File: src/rtl/decrypt_pipeline_if.sv
// rtl/decrypt_pipeline_if.sv - byte stream bundle for the decrypt pipeline
//
// Purpose: groups the input byte handshake (en/din) and the output byte
//          handshake (v/dout) of decrypt_pipeline.
// Signals:
//   en    1  input byte valid this cycle
//   din   8  encrypted byte
//   v     1  output byte valid
//   dout  8  decrypted byte
// Modports:
//   master  producer/consumer side (drives en/din, observes v/dout)
//   slave   pipeline side (observes en/din, drives v/dout)

interface decrypt_pipeline_if;
  logic       en;
  logic [7:0] din;
  logic       v;
  logic [7:0] dout;

  modport master (output en, output din, input v, input dout);
  modport slave  (input en, input din, output v, output dout);
endinterface

File: src/rtl/decrypt_pipeline.sv
// rtl/decrypt_pipeline.sv - 3-stage byte decryption pipeline (XOR, nibble swap, Caesar unshift)
//
// Purpose: inverse of the encrypt pipe. Each accepted byte is XORed with a
//          rotating key, nibble-swapped, then Caesar-unshifted if it is an
//          ASCII letter. Full throughput, fixed 3-cycle latency, no backpressure.
// Ports:
//   clk        clock, all state on rising edge
//   rst        synchronous active-high reset
//   bus        decrypt_pipeline_if.slave (en, din in; v, dout out)
//   k1,k2,k3   key bytes for key index 0/1/2
//   rot_freq   key-rotation period in accepted bytes, 0 = no rotation
//   shift_en   apply inverse Caesar shift
//   shift_amt  Caesar shift amount 0..15
//   mode       1 = decrypt, 0 = bypass (same latency)
// Configuration macro:
//   DECRYPT_KEY_ROT_EN  defined: rotating key schedule over k1/k2/k3;
//                       undefined: k1 only, rot_freq/k2/k3 ignored.

module decrypt_pipeline (
  input  logic                clk,
  input  logic                rst,
  decrypt_pipeline_if.slave   bus,
  input  logic [7:0]          k1,
  input  logic [7:0]          k2,
  input  logic [7:0]          k3,
  input  logic [2:0]          rot_freq,
  input  logic                shift_en,
  input  logic [3:0]          shift_amt,
  input  logic                mode
);

  logic [7:0] key;

`ifdef DECRYPT_KEY_ROT_EN
  logic [2:0] cnt;
  logic [1:0] idx;
  logic [1:0] idx_eff;

  // rot_freq=0 pins the key to k1 even if idx was left elsewhere.
  assign idx_eff = (rot_freq == 3'd0) ? 2'd0 : idx;

  always_comb begin
    key = k1;
    case (idx_eff)
      2'd0:    key = k1;
      2'd1:    key = k2;
      default: key = k3;
    endcase
  end

  // Current byte uses idx; the advance takes effect for the next byte.
  // Using >= lets a rot_freq that drops to or below cnt roll over on the
  // very next accepted byte.
  always_ff @(posedge clk) begin
    if (rst) begin
      cnt <= 3'd0;
      idx <= 2'd0;
    end else if (bus.en) begin
      if (rot_freq == 3'd0) begin
        cnt <= 3'd0;
        idx <= 2'd0;
      end else if (({1'b0, cnt} + 4'd1) >= {1'b0, rot_freq}) begin
        cnt <= 3'd0;
        idx <= (idx == 2'd2) ? 2'd0 : idx + 2'd1;
      end else begin
        cnt <= cnt + 3'd1;
      end
    end
  end
`else
  logic unused_rot_cfg;

  assign key            = k1;
  assign unused_rot_cfg = ^{k2, k3, rot_freq};
`endif

  // Stage 1: XOR with the key; controls are captured here and ride along.
  logic       s1_v;
  logic [7:0] s1_data;
  logic       s1_mode;
  logic       s1_shen;
  logic [3:0] s1_amt;

  always_ff @(posedge clk) begin
    if (rst) begin
      s1_v    <= 1'b0;
      s1_data <= 8'h00;
      s1_mode <= 1'b0;
      s1_shen <= 1'b0;
      s1_amt  <= 4'd0;
    end else begin
      s1_v <= bus.en;
      if (bus.en) begin
        s1_data <= mode ? (bus.din ^ key) : bus.din;
        s1_mode <= mode;
        s1_shen <= shift_en;
        s1_amt  <= shift_amt;
      end
    end
  end

  // Stage 2: nibble swap. Mode and shift enable collapse into one flag.
  logic       s2_v;
  logic [7:0] s2_data;
  logic       s2_unshift;
  logic [3:0] s2_amt;

  always_ff @(posedge clk) begin
    if (rst) begin
      s2_v       <= 1'b0;
      s2_data    <= 8'h00;
      s2_unshift <= 1'b0;
      s2_amt     <= 4'd0;
    end else begin
      s2_v <= s1_v;
      if (s1_v) begin
        s2_data    <= s1_mode ? {s1_data[3:0], s1_data[7:4]} : s1_data;
        s2_unshift <= s1_mode & s1_shen;
        s2_amt     <= s1_amt;
      end
    end
  end

  // Stage 3: inverse Caesar shift on letters.
  // 'A' and 'a' both have low five bits = 1, so the alphabet position is
  // data[4:0]-1 for either case and the case bits [7:5] pass through.
  logic       is_letter;
  logic [4:0] letter_pos;
  logic [5:0] off;
  logic [4:0] wrapped;
  logic [7:0] unshifted;

  always_comb begin
    is_letter  = ((s2_data >= 8'h41) && (s2_data <= 8'h5A)) ||
                 ((s2_data >= 8'h61) && (s2_data <= 8'h7A));
    letter_pos = s2_data[4:0] - 5'd1;
    off        = {1'b0, letter_pos} - {2'b00, s2_amt};
    // off is in -15..25; a negative value wraps by adding 26 (mod 32 is safe).
    wrapped    = off[5] ? (off[4:0] + 5'd26) : off[4:0];
    unshifted  = (is_letter && s2_unshift) ? {s2_data[7:5], wrapped + 5'd1} : s2_data;
  end

  logic       v_q;
  logic [7:0] dout_q;

  always_ff @(posedge clk) begin
    if (rst) begin
      v_q    <= 1'b0;
      dout_q <= 8'h00;
    end else begin
      v_q <= s2_v;
      if (s2_v) begin
        dout_q <= unshifted;
      end
    end
  end

  assign bus.v    = v_q;
  assign bus.dout = dout_q;

endmodule

File: src/flat_wrapper.sv
// flat-port wrapper written by rule: the top's interface ports become plain ports
module decrypt_pipeline_flat 
  (clk, rst, k1, k2, k3, rot_freq, shift_en, shift_amt, mode, bus_en, bus_din, bus_v, bus_dout);
  decrypt_pipeline_if bus_i ();
  input  logic clk;
  input  logic rst;
  input  logic [7:0] k1;
  input  logic [7:0] k2;
  input  logic [7:0] k3;
  input  logic [2:0] rot_freq;
  input  logic shift_en;
  input  logic [3:0] shift_amt;
  input  logic mode;
  input wire logic [$bits(bus_i.en)-1:0] bus_en;
  input wire logic [$bits(bus_i.din)-1:0] bus_din;
  output wire logic [$bits(bus_i.v)-1:0] bus_v;
  output wire logic [$bits(bus_i.dout)-1:0] bus_dout;
  assign bus_i.en = bus_en;
  assign bus_i.din = bus_din;
  assign bus_v = bus_i.v;
  assign bus_dout = bus_i.dout;
  decrypt_pipeline u_core (.clk(clk), .rst(rst), .bus(bus_i), .k1(k1), .k2(k2), .k3(k3), .rot_freq(rot_freq), .shift_en(shift_en), .shift_amt(shift_amt), .mode(mode));
endmodule
File: config.mk
export PLATFORM = ihp-sg13g2
export DESIGN_NAME = decrypt_pipeline_flat
export DESIGN_NICKNAME = d
export VERILOG_FILES = /design/src/rtl/decrypt_pipeline_if.sv /design/src/rtl/decrypt_pipeline.sv /design/src/flat_wrapper.sv
export SDC_FILE = /design/constraint.sdc
export NUM_CORES = 1
export LEC_CHECK = 0
export BUFFER_PORTS_ARGS = -buffer_cell sg13g2_buf_2
export CORE_MARGIN = 24
export CORE_UTILIZATION = 47
export DETAILED_ROUTE_END_ITERATION = 6
export HOLD_SLACK_MARGIN = 0.15
export PLACE_DENSITY = 0.79
export SYNTH_ARGS = -nofsm -noshare
export SYNTH_HDL_FRONTEND = slang
export SYNTH_SLANG_ARGS = --single-unit
File: constraint.sdc
create_clock -name clk -period 1.7 [get_ports clk]
set_input_delay 0.17 -clock clk [delete_from_list [all_inputs] [get_ports clk]]
set_output_delay 0.17 -clock clk [all_outputs]
set_load 0.005 [all_outputs]
Word-level counts from Yosys, hierarchy flattened --
Index checks and enable logic that the tools add are counted.
Operators by class: add/sub/neg operators 4, magnitude comparators 4, muxes and demuxes 4, bitwise operators 2, reduce and logical (&&, ||, !) cells 4
Operator list (number):
- $ge A8 B7 Y1 const B | 2
- $le A8 B7 Y1 const B | 2
- $mux W8 | 2
- $mux W5 | 2
- $xor A8 B8 Y8 | 1
- $sub A5 B4 Y6 | 1
- $add A5 B1 Y5 const B | 1
- $add A5 B5 Y5 const B | 1
- $sub A5 B1 Y5 const B | 1
- $logic_and A1 B1 Y1 | 3
- $and A1 B1 Y1 | 1
- $logic_or A1 B1 Y1 | 1
Word-level totals: register bits 38, input bits 44

Logic depth before layout (Yosys ltp) --
Gate-level depths: netlist of run 1.
depth in word-level cells 6, gate-level depth with buffers 10

Worst setup path before layout of run 1 --
Ideal clock, no wire load.
path kind reg2reg, from register u_core.s2_amt[1], to register u_core.dout_q[1] (netlist: u_core.bus.dout[1]), arrival time 1392 ps, data required time 1566 ps, slack 174 ps, cell stages (with the launch flop) 10, period minus slack after synthesis 1526 ps, cell sequence dfrbpq_1 > buf_16 > or2_1 > o21ai_1 > or3_1 > buf_4 > a221oi_1 > xnor2_1 > a21oi_1 > nor4_2
On the way: longest elaborated chain between the ends 5
Ends and longest elaborated chain:
- start: declaration | line decrypt_pipeline.sv:106 | logic [3:0] s2_amt;
- start signal: assignment | line decrypt_pipeline.sv:119 | s2_amt <= s1_amt;
- $sub A5 B4 Y6 (*) | line decrypt_pipeline.sv:137 | off = {1'b0, letter_pos} - {2'b00, s2_amt};
- $add A5 B5 Y5 | line decrypt_pipeline.sv:139 | wrapped = off[5] ? (off[4:0] + 5'd26) : off[4:0];
- $mux W5 (*) | line decrypt_pipeline.sv:139
- $add A5 B1 Y5 (*) | line decrypt_pipeline.sv:140 | unshifted = (is_letter && s2_unshift) ? {s2_data[7:5], wrapped + 5'd1} : s2_data;
- $mux W5 (*) | line decrypt_pipeline.sv:140
- end signal: assignment | line decrypt_pipeline.sv:153 | dout_q <= unshifted;
- end: declaration | line decrypt_pipeline.sv:144 | logic [7:0] dout_q;
Mark *: on every way between the ends. The rest lies on a longest branch, timed or not. A chain may end at the register's enable or synchronous reset.

Worst setup path after layout of run 1 --
from register u_core.s2_data[0], to register u_core.dout_q[1] (netlist: u_core.bus.dout[1])
On the way: longest elaborated chain between the ends 6, elaborated cells on any way between the ends 14
Ends and longest elaborated chain:
- start: declaration | line decrypt_pipeline.sv:104 | logic [7:0] s2_data;
- start signal: assignment | line decrypt_pipeline.sv:117 | s2_data <= s1_mode ? {s1_data[3:0], s1_data[7:4]} : s1_data;
- $sub A5 B1 Y5 | line decrypt_pipeline.sv:136 | letter_pos = s2_data[4:0] - 5'd1;
- $sub A5 B4 Y6 | line decrypt_pipeline.sv:137
- $add A5 B5 Y5 | line decrypt_pipeline.sv:139
- $mux W5 | line decrypt_pipeline.sv:139
- $add A5 B1 Y5 | line decrypt_pipeline.sv:140
- $mux W5 (*) | line decrypt_pipeline.sv:140
Marks and branches as above.

==> reports/qor.yml, run 1 <==
status: "complete, no violations"
fill_cells: 534
gp_congestion: 0.526
p_per_area_nw_per_um2: 360
rows: 25
ys_seq_area_frac: 0.410
grt_pass1_wl_um: 13100
die-area_um2: 21400
worstPathRequired_ns: 1.79
routed-wl-metal3_um: 3260
synthMuxAreaShare: 0.00798
dr_wl_metal4_um: 234
gr-usage-all-layers: 0.0518
avgSynthCellArea_um2: 14.2
worst_clock_skew_ns: 0.00584
root_buffer: "buf_4"
startpoint_type: "register"
clock_sinks: 38
crit_type: "register to register"
core_region_area_um2: 9250
first_global_vias: 2272
dp.cells: 401
ys_ff_latch: 38
wire_per_inst_um: 18.7
drc: 0
taps: 0
wl_metal2_um: 4390
pre_cts_ws_ns: 0.106
synth-simple-area-share: 0.320
cp-end-kind: "register"
dp_hpwl_um: 6370
synthCells: 321
hold_path_class: "primary input to register"
vias: 2304
die_w_um: 146
htreeDepth: 3
period_needed_ns: 1.55
grt-ovfl-total: 0
yosysTopAreaCell: "dfrbpq_1"
post-route-period-util: 0.914
tightest_slew_ns: 0.345
ys_top_cells_by_count: "nand2_1, dfrbpq_1, o21ai_1"
via_per_inst: 5.46
clk_path_buf_depth: 2
postCtsResizedCells: 0
r2r-start: "u_core.s2_data[0]$_SDFFE_PP0P_"
first_pass_iters: 4
vdd_drop_max_mv: 5.73
antennaDiodeCount: 0
yosysUniqueCellTypes: 32
hold_start: "bus_din[5]"
setup_violations: 0
hold_slack_ns: 0.237
layout.cells.non_filler: 422
netlist.area_leader.share: 0.410
leakage_nw: 258
synth_area_leaders: "dfrbpq_1, nand2_1, o21ai_1, nand2b_1, a21oi_1"
crit_path_start: "u_core.s2_data[0]$_SDFFE_PP0P_"
slew_headroom: 0.863
rsz0062_at_grt: "false"
synth_comb_area_leader: "simple AND/OR/NAND/NOR gates"
drv_fanout: 0
initial_utilization: 0.491
synth_flop_cell: "dfrbpq_1"
syn_area_um2: 4550
path_max_fanout: 7
io_pins: 53
fmax_mhz: 643
slew_viol_final: 0
maxCapViolations: 0
cts_tree: "done"
final_layout_size_suffix_gt1_frac: 0.114
synth-xor-area-share: 0.0511
routed_wirelength_um: 7890
clkSlewWorstSetupHoldPaths_ns: 0.04
drtIter0Drc: 119
area_delta_synth_final_pct: 19.1
worst_ep_arrival_time_ns: 1.64
numCtsBuffers: 9
synth-compound-area-share: 0.151
numPortBuffers: 33
antenna_found_initial: 0
synthMostInstantiatedCell: "nand2_1"
yosysWarnings: 1
setup_slack_ns: 0.146
nNetsFinal: 466
grt_max_degree: 9
hold_violations: 0
drtAntennaViolNets: 0
insertion_delay_ns: 0.22
die_h_um: 146
tns_ns: 0
metal layers:
layer	global-route usage	up-vias	part of all wire
Metal1	-	1284	-
Metal2	0.137	973	0.56
Metal3	0.0766	47	0.41
Metal4	0.00107	0	0.030
Metal5	0	-	0
repair_timing:
item / CTS / global route
hold buffers: 7 / 0
setup buffers: 0 / 3
endpoints found under the hold margin: 8 / 0
setup endpoints to repair: 0 / 3
worst max-delay path: stages (launching register included):
cell and delay, ns:
dfrbpq_1 0.18, buf_1 0.14, nand2_1 0.06, o21ai_1 0.08
or3_1 0.19, a221oi_1 0.33, xnor2_1 0.18, a21oi_1 0.11
nor4_2 0.14
worst paths after layout:
check                               endpoint  slack (ns)  depth (start not counted)
min reg2reg  u_core.bus.dout[5]$_SDFFE_PP0P_        0.30                          2
max reg2reg  u_core.bus.dout[1]$_SDFFE_PP0P_        0.15                          8
max          u_core.bus.dout[1]$_SDFFE_PP0P_        0.15                          8
min           u_core.s1_data[5]$_SDFFE_PP0P_        0.24                          5
sequential cells by signal (all words and copies together) (netlist names):
signal             count
u_core.s1_v            1
u_core.bus.v           1
u_core.s2_amt          4
u_core.s1_data         8
u_core.s1_amt          4
u_core.s2_unshift      1
u_core.s1_mode         1
u_core.s2_data         8
u_core.bus.dout        8
u_core.s2_v            1
u_core.s1_shen         1
report_power, final:
group	total (W)	switching (W)	internal, W
registers	0.00128	0.0000237	0.00126
logic	0.000278	0.000151	0.000127
clock network	0.000391	0.000194	0.000197
logic make-up (layout without fill, tap and decap cells):
logic type / Yosys count / in the layout
and+or+nand+nor: 164 / 164
AOI/OAI and AO/OA: 69 / 69
DFF: 38 / 38
buffers and inverters: 31 / 95
xor gates and xnor gates: 16 / 16
muxes: 2 / 2
other: 1 / 38
cell usage in the layout (no fill, tap or decap), drive strengths merged, types with 3 or more instances in the layout:
cell type,Yosys,final
dfrbpq,38,38
nand2b,31,31
nand4,3,3
xnor2,6,6
inv,7,9
or3,4,4
dlygate4sd3,0,7
nor2b,8,8
and2,3,3
a221oi,7,7
nor3,9,9
nand3,17,17
xor2,10,10
and4,3,3
a21o,5,5
nor2,26,26
buf,24,79
a21oi,24,24
or4,4,4
o21ai,33,33
tiehi,1,38
nor4,3,3
nand2,48,48
layout make-up:
type	instances	area [um^2]	share of cell area
clock buffers	9	131	0.0241
repair buffers	77	684	0.126
flip-flops and latches	38	1860	0.344
inverters	7	38.1	0.00704
clock inverters	2	10.9	0.00201
tie cells	38	276	0.0510
multi-input cells	251	2410	0.446
through the flow:
stage          total power [W]  instance area (um^2)  utilization
2_1_floorplan          0.00149                  4810            -
3_3_place_gp           0.00155                  5130        0.555
3_5_place_dp           0.00156                  5130        0.555
4_1_cts                0.00196                  5390        0.582
5_1_grt                0.00204                  5410        0.585
6_report               0.00195                  5410        0.585
(Power assumes the default switching activity.)
==> run 2, diff against run 1 <==
CORE_UTILIZATION = 50   (was 47)
PLACE_DENSITY = 0.83   (was 0.79)
==> run 2 against run 1 <==
  * Die area fell by 4.1%
  * Global-route usage rose by 0.67 points
  * Clock skew fell by 0.0019 ns
  * Clock-buffer cell count did not move
  * Via count rose by 0.61%
  * Register-to-register slack barely moved
  * Setup slack got worse by 0.0039 ns
  * Hold slack got worse by 0.076 ns
  * Final cell count fell by 0.47%
  * Sequential power barely moved
  * Non-clock buffer count fell by 2
==> reports/qor.yml, run 2 (synthesized netlist as in run 1, its figures left out) <==
nNetsFinal: 464
worstPathRequired_ns: 1.80
critical_path.slowest_cell: "a221oi_1"
clkSlewWorstSetupHoldPaths_ns: 0.04
htreeDepth: 3
wire_per_inst_um: 19.7
maxCapViolations: 0
p_comb_frac: 0.142
insertion_delay_ns: 0.23
drtIter0Drc: 161
post-route-period-util: 0.917
drtAntennaViolNets: 0
rows: 24
area_delta_synth_final_pct: 18.6
grt_max_degree: 9
grt-ovfl-total: 0
critPathBufInv: 1
via_per_inst: 5.52
dp_hpwl_um: 6660
die_h_um: 143
hold_violations: 0
rsz0062_at_grt: "false"
taps: 0
postCtsResizedCells: 0
mostFrequentLayoutCell: "nand2_1"
die-area_um2: 20500
cts_tree: "done"
tightest_slew_ns: 0.357
core_region_area_um2: 8620
root_buffer: "buf_4"
path_cells: "buf_1 > nand2_1 > o21ai_1 > or4_1 > a221oi_1 > xnor2_1 > a21oi_1 > nor4_2"
setup_slack_ns: 0.142
slew_headroom: 0.858
initial_utilization: 0.527
clk_path_buf_depth: 2
leakage_nw: 222
crit_family: "compound AO/OA/AOI/OAI gates"
worst_ep_arrival_time_ns: 1.65
path_max_fanout: 6
clkPwrFrac: 0.203
hold_path_class: "primary input to register"
vdd_drop_max_mv: 4.16
antennaDiodeCount: 0
internal_power_w: 0.00158
vias: 2318
first_global_vias: 2314
fmax_mhz: 642
status: "complete, no violations"
setup_violations: 0
die_w_um: 143
mostFrequentLayoutCells: "nand2_1, dfrbpq_1, tiehi"
slew_viol_final: 0
final_layout_size_suffix_gt1_frac: 0.117
tns_ns: 0
numCtsBuffers: 9
gp_congestion: 0.492
cp-end-kind: "register"
routed_wirelength_um: 8290
io_pins: 53
numPortBuffers: 33
drv_fanout: 0
startpoint_type: "register"
p_per_area_nw_per_um2: 363
p_switching_w: 0.000378
antenna_found_initial: 0
worst_clock_skew_ns: 0.00389
period_needed_ns: 1.56
max_stage_delay_ns: 0.32
drc: 0
fill_cells: 473
switching_share: 0.193
crit_type: "register to register"
clock_sinks: 38
first_pass_iters: 4
pre_cts_ws_ns: 0.123
sequentialPowerShare: 0.654
grt_pass1_wl_um: 13700
gr-usage-all-layers: 0.0585
==> run 2: changes by cell type in the layout (fill, tap and decap cells not counted), sizes merged <==
cell / before / now
buf: 79 / 78
dlygate4sd3: 7 / 6
==> run 2: timing repair <==
action                     CTS  global route
hold endpoints to repair     6             0
hold buffers                 6             0
setup buffers                0             2
setup endpoints to repair    0             1
==> run 2: final timing paths <==
kind / start / end / slack, ns / cells past startpoint
hold / removal: bus_en / u_core.s1_mode$_SDFFE_PP0P_ / 0.16 / 3
setup reg to reg: u_core.s2_data[0]$_SDFFE_PP0P_ / u_core.bus.dout[1]$_SDFFE_PP0P_ / 0.14 / 8
setup / recovery: u_core.s2_data[0]$_SDFFE_PP0P_ / u_core.bus.dout[1]$_SDFFE_PP0P_ / 0.14 / 8
hold reg to reg: u_core.s1_amt[2]$_SDFFE_PP0P_ / u_core.s2_amt[2]$_SDFFE_PP0P_ / 0.30 / 2
==> run 2: power groups by stage <==
stage                     Clock, W  Sequential [W]  Combinational (W)
after floorplan                  0         0.00128           0.000203
after global placement           0         0.00129           0.000255
after detailed placement         0         0.00130           0.000265
after CTS                 0.000404         0.00128           0.000274
after global routing      0.000448         0.00128           0.000312
final                     0.000398         0.00128           0.000279
==> run 2: cell type report <==
class | count | area [um^2] | share of cell area
multi-input combinational | 251 | 2410 | 0.447
tie | 38 | 276 | 0.0512
clock inverter | 2 | 10.9 | 0.00202
sequential | 38 | 1860 | 0.345
inverter | 7 | 38.1 | 0.00707
clock buffer | 9 | 131 | 0.0242
timing repair buffer | 75 | 662 | 0.123
==> run 2: worst min-delay path, delay by kind of cell <==
kind | cells | cell delay, ns
buf+inv | 1 | 0.09
compound gates | 1 | 0.05
simple gates | 1 | 0.04
==> run 2: through the flow <==
stage	hold WS, ns	std cells	power (W)	cell area, um^2	util
floorplan	0.248	358	0.00149	4810	-
global placement	0.289	401	0.00155	5130	0.596
detailed placement	0.295	401	0.00156	5130	0.596
CTS	0.164	418	0.00196	5370	0.623
global route	0.171	420	0.00204	5390	0.625
finish	0.160	420	0.00196	5390	0.625
==> run 2: per-layer routing <==
metal / wire, um / vias up / global-route usage / share of wire
Metal5: 0 / - / 0 / 0
Metal4: 275 / 0 / 0.000229 / 0.033
Metal3: 2970 / 60 / 0.0749 / 0.36
Metal2: 5050 / 981 / 0.171 / 0.61
Metal1: - / 1277 / - / -
==> run 3, diff against run 2 <==
CAP_MARGIN = 20   (was unset)
PLACE_DENSITY = unset   (was 0.83)
PLACE_DENSITY_LB_ADDON = 0.3   (was unset)
==> run 3 against run 2 <==
  * Clock power shrank 2%
  * Highest routed layer unchanged
  * Die area unchanged
  * Critical endpoint unchanged
  * Final cell count is 0.24% higher
  * Global-route usage decreased by 0.26 points
  * Sequential power hardly changed
  * Setup slack got worse by 0.017 ns
  * Via count decreased by 0.69%
  * Total power decreased by 0.47%
  * Wire length down 3.7%
==> reports/qor.yml, run 3 (synthesized netlist as in run 1, its figures left out) <==
hold_path_class: "primary input to register"
reg2reg_to: "u_core.bus.dout[1]$_SDFFE_PP0P_"
drtIter0Drc: 98
pre_cts_ws_ns: 0.0569
drtAntennaViolNets: 0
die_h_um: 143
crit_type: "register to register"
final_util: 0.626
mostFrequentLayoutCell: "nand2_1"
antenna_found_initial: 0
numCtsBuffers: 9
die-area_um2: 20500
maxCapViolations: 0
place_area_um2: 5140
nNetsFinal: 465
ff2ff_path_depth: 8
root_buffer: "buf_4"
antennaDiodeCount: 0
min_to: "u_core.s1_amt[2]$_SDFFE_PP0P_"
worst_clock_skew_ns: 0.00263
cp-end-kind: "register"
path_cells: "nand2b_1 > a221oi_1 > buf_2 > or4_1 > a221oi_1 > xnor2_1 > a21oi_1 > nor4_2"
rows: 24
multiInputGateArea_um2: 2410
ff_latch_area_um2: 1860
insertion_delay_ns: 0.22
holdPathStages: 3
period_needed_ns: 1.58
cts_tree: "done"
reg2reg_slack_ns: 0.12
tightest_slew_ns: 0.352
gr-usage-all-layers: 0.0559
taps: 0
first_pass_iters: 4
p_per_area_nw_per_um2: 361
numPortBuffers: 33
fill_cells: 485
drv_fanout: 0
via_per_inst: 5.47
grt_pass1_wl_um: 13300
first_global_vias: 2283
critPathBufInv: 1
setup_violations: 0
area_delta_synth_final_pct: 18.8
vdd_drop_max_mv: 17.8
r2r-start: "u_core.s2_amt[0]$_SDFFE_PP0P_"
gp_congestion: 0.492
routed_wirelength_um: 7980
mostFrequentLayoutCells: "nand2_1, dfrbpq_1, tiehi"
max_stage_delay_ns: 0.31
grt_max_degree: 9
slew_headroom: 0.860
fmax_mhz: 635
clock_sinks: 38
hold_slack_ns: 0.163
leakage_nw: 219
clkSlewWorstSetupHoldPaths_ns: 0.04
postCtsResizedCells: 0
htreeDepth: 3
grt-ovfl-total: 0
tns_ns: 0
hold_violations: 0
worst_ep_arrival_time_ns: 1.66
final_area_um2: 5400
path_max_fanout: 5
drc: 0
status: "complete, no violations"
post-route-period-util: 0.927
wire_per_inst_um: 19.0
die_w_um: 143
io_pins: 53
rsz0062_at_grt: "false"
crit_family: "compound AO/OA/AOI/OAI gates"
crit_top_cell: "a221oi_1"
slew_viol_final: 0
dp_hpwl_um: 6480
critical_path.slowest_cell: "a221oi_1"
startpoint_type: "register"
worstPathRequired_ns: 1.78
core_region_area_um2: 8620
hold_start: "bus_en"
setup_slack_ns: 0.125
clk_path_buf_depth: 2
final_layout_size_suffix_gt1_frac: 0.119
initial_utilization: 0.527
vias: 2302
-- run 3: cell types whose count changed in the layout (fill, tap and decap cells not counted) --
cell | before | now
buf_2 | 35 | 36
-- run 3: worst min-delay path: cells and delay by family --
kind | cells | cell delay (ns)
buffers and inverters | 1 | 0.08
AO/OA/AOI/OAI | 1 | 0.05
AND/OR/NAND/NOR | 1 | 0.04
-- run 3: area by class of cell --
cell class,instances,share of cell area
inverter,7,0.00706
timing repair buffer,76,0.124
clock inverter,2,0.00202
multi-input combinational,251,0.447
tie,38,0.0511
clock buffer,9,0.0242
sequential,38,0.345
-- run 3: worst max path at each step --
| stage | startpoint | end | slack (ns) | depth (start not counted) |
|---|---|---|---|---|
| 6_report | u_core.s2_amt[0]$_SDFFE_PP0P_ | u_core.bus.dout[1]$_SDFFE_PP0P_ | 0.12 | 8 |
| 3_5_place_dp | u_core.s2_amt[0]$_SDFFE_PP0P_ | u_core.bus.dout[4]$_SDFFE_PP0P_ | 0.06 | 8 |
| 5_1_grt | u_core.s2_amt[0]$_SDFFE_PP0P_ | u_core.bus.dout[1]$_SDFFE_PP0P_ | 0.004 | 8 |
| 2_1_floorplan | u_core.s2_amt[1]$_SDFFE_PP0P_ | u_core.bus.dout[1]$_SDFFE_PP0P_ | 0.17 | 9 |
| 3_3_place_gp | u_core.s2_amt[0]$_SDFFE_PP0P_ | u_core.bus.dout[1]$_SDFFE_PP0P_ | 0.11 | 7 |
| 4_1_cts | u_core.s2_amt[0]$_SDFFE_PP0P_ | u_core.bus.dout[4]$_SDFFE_PP0P_ | 0.05 | 8 |
-- run 3: power breakdown --
group / internal (W) / switching (W)
logic: 0.000127 / 0.000153
clock network: 0.000197 / 0.000192
registers: 0.00126 / 0.0000230
-- run 3: what timing repair did --
action / in CTS / in global routing
endpoints found under the hold margin: 6 / 0
setup buffers: 0 / 2
setup endpoints to repair: 0 / 4
hold buffers: 6 / 0
-- run 3: metal layers --
metal	GRT usage	wire (um)	vias to the layer above
Metal4	0.00160	226	0
Metal3	0.0766	3010	40
Metal5	0	0	-
Metal1	-	-	1286
Metal2	0.155	4750	976
-- run 3: metrics by stage --
step	power [W]	cells
2_1_floorplan	0.00149	358
3_3_place_gp	0.00155	402
3_5_place_dp	0.00156	402
4_1_cts	0.00196	419
5_1_grt	0.00204	421
6_report	0.00195	421
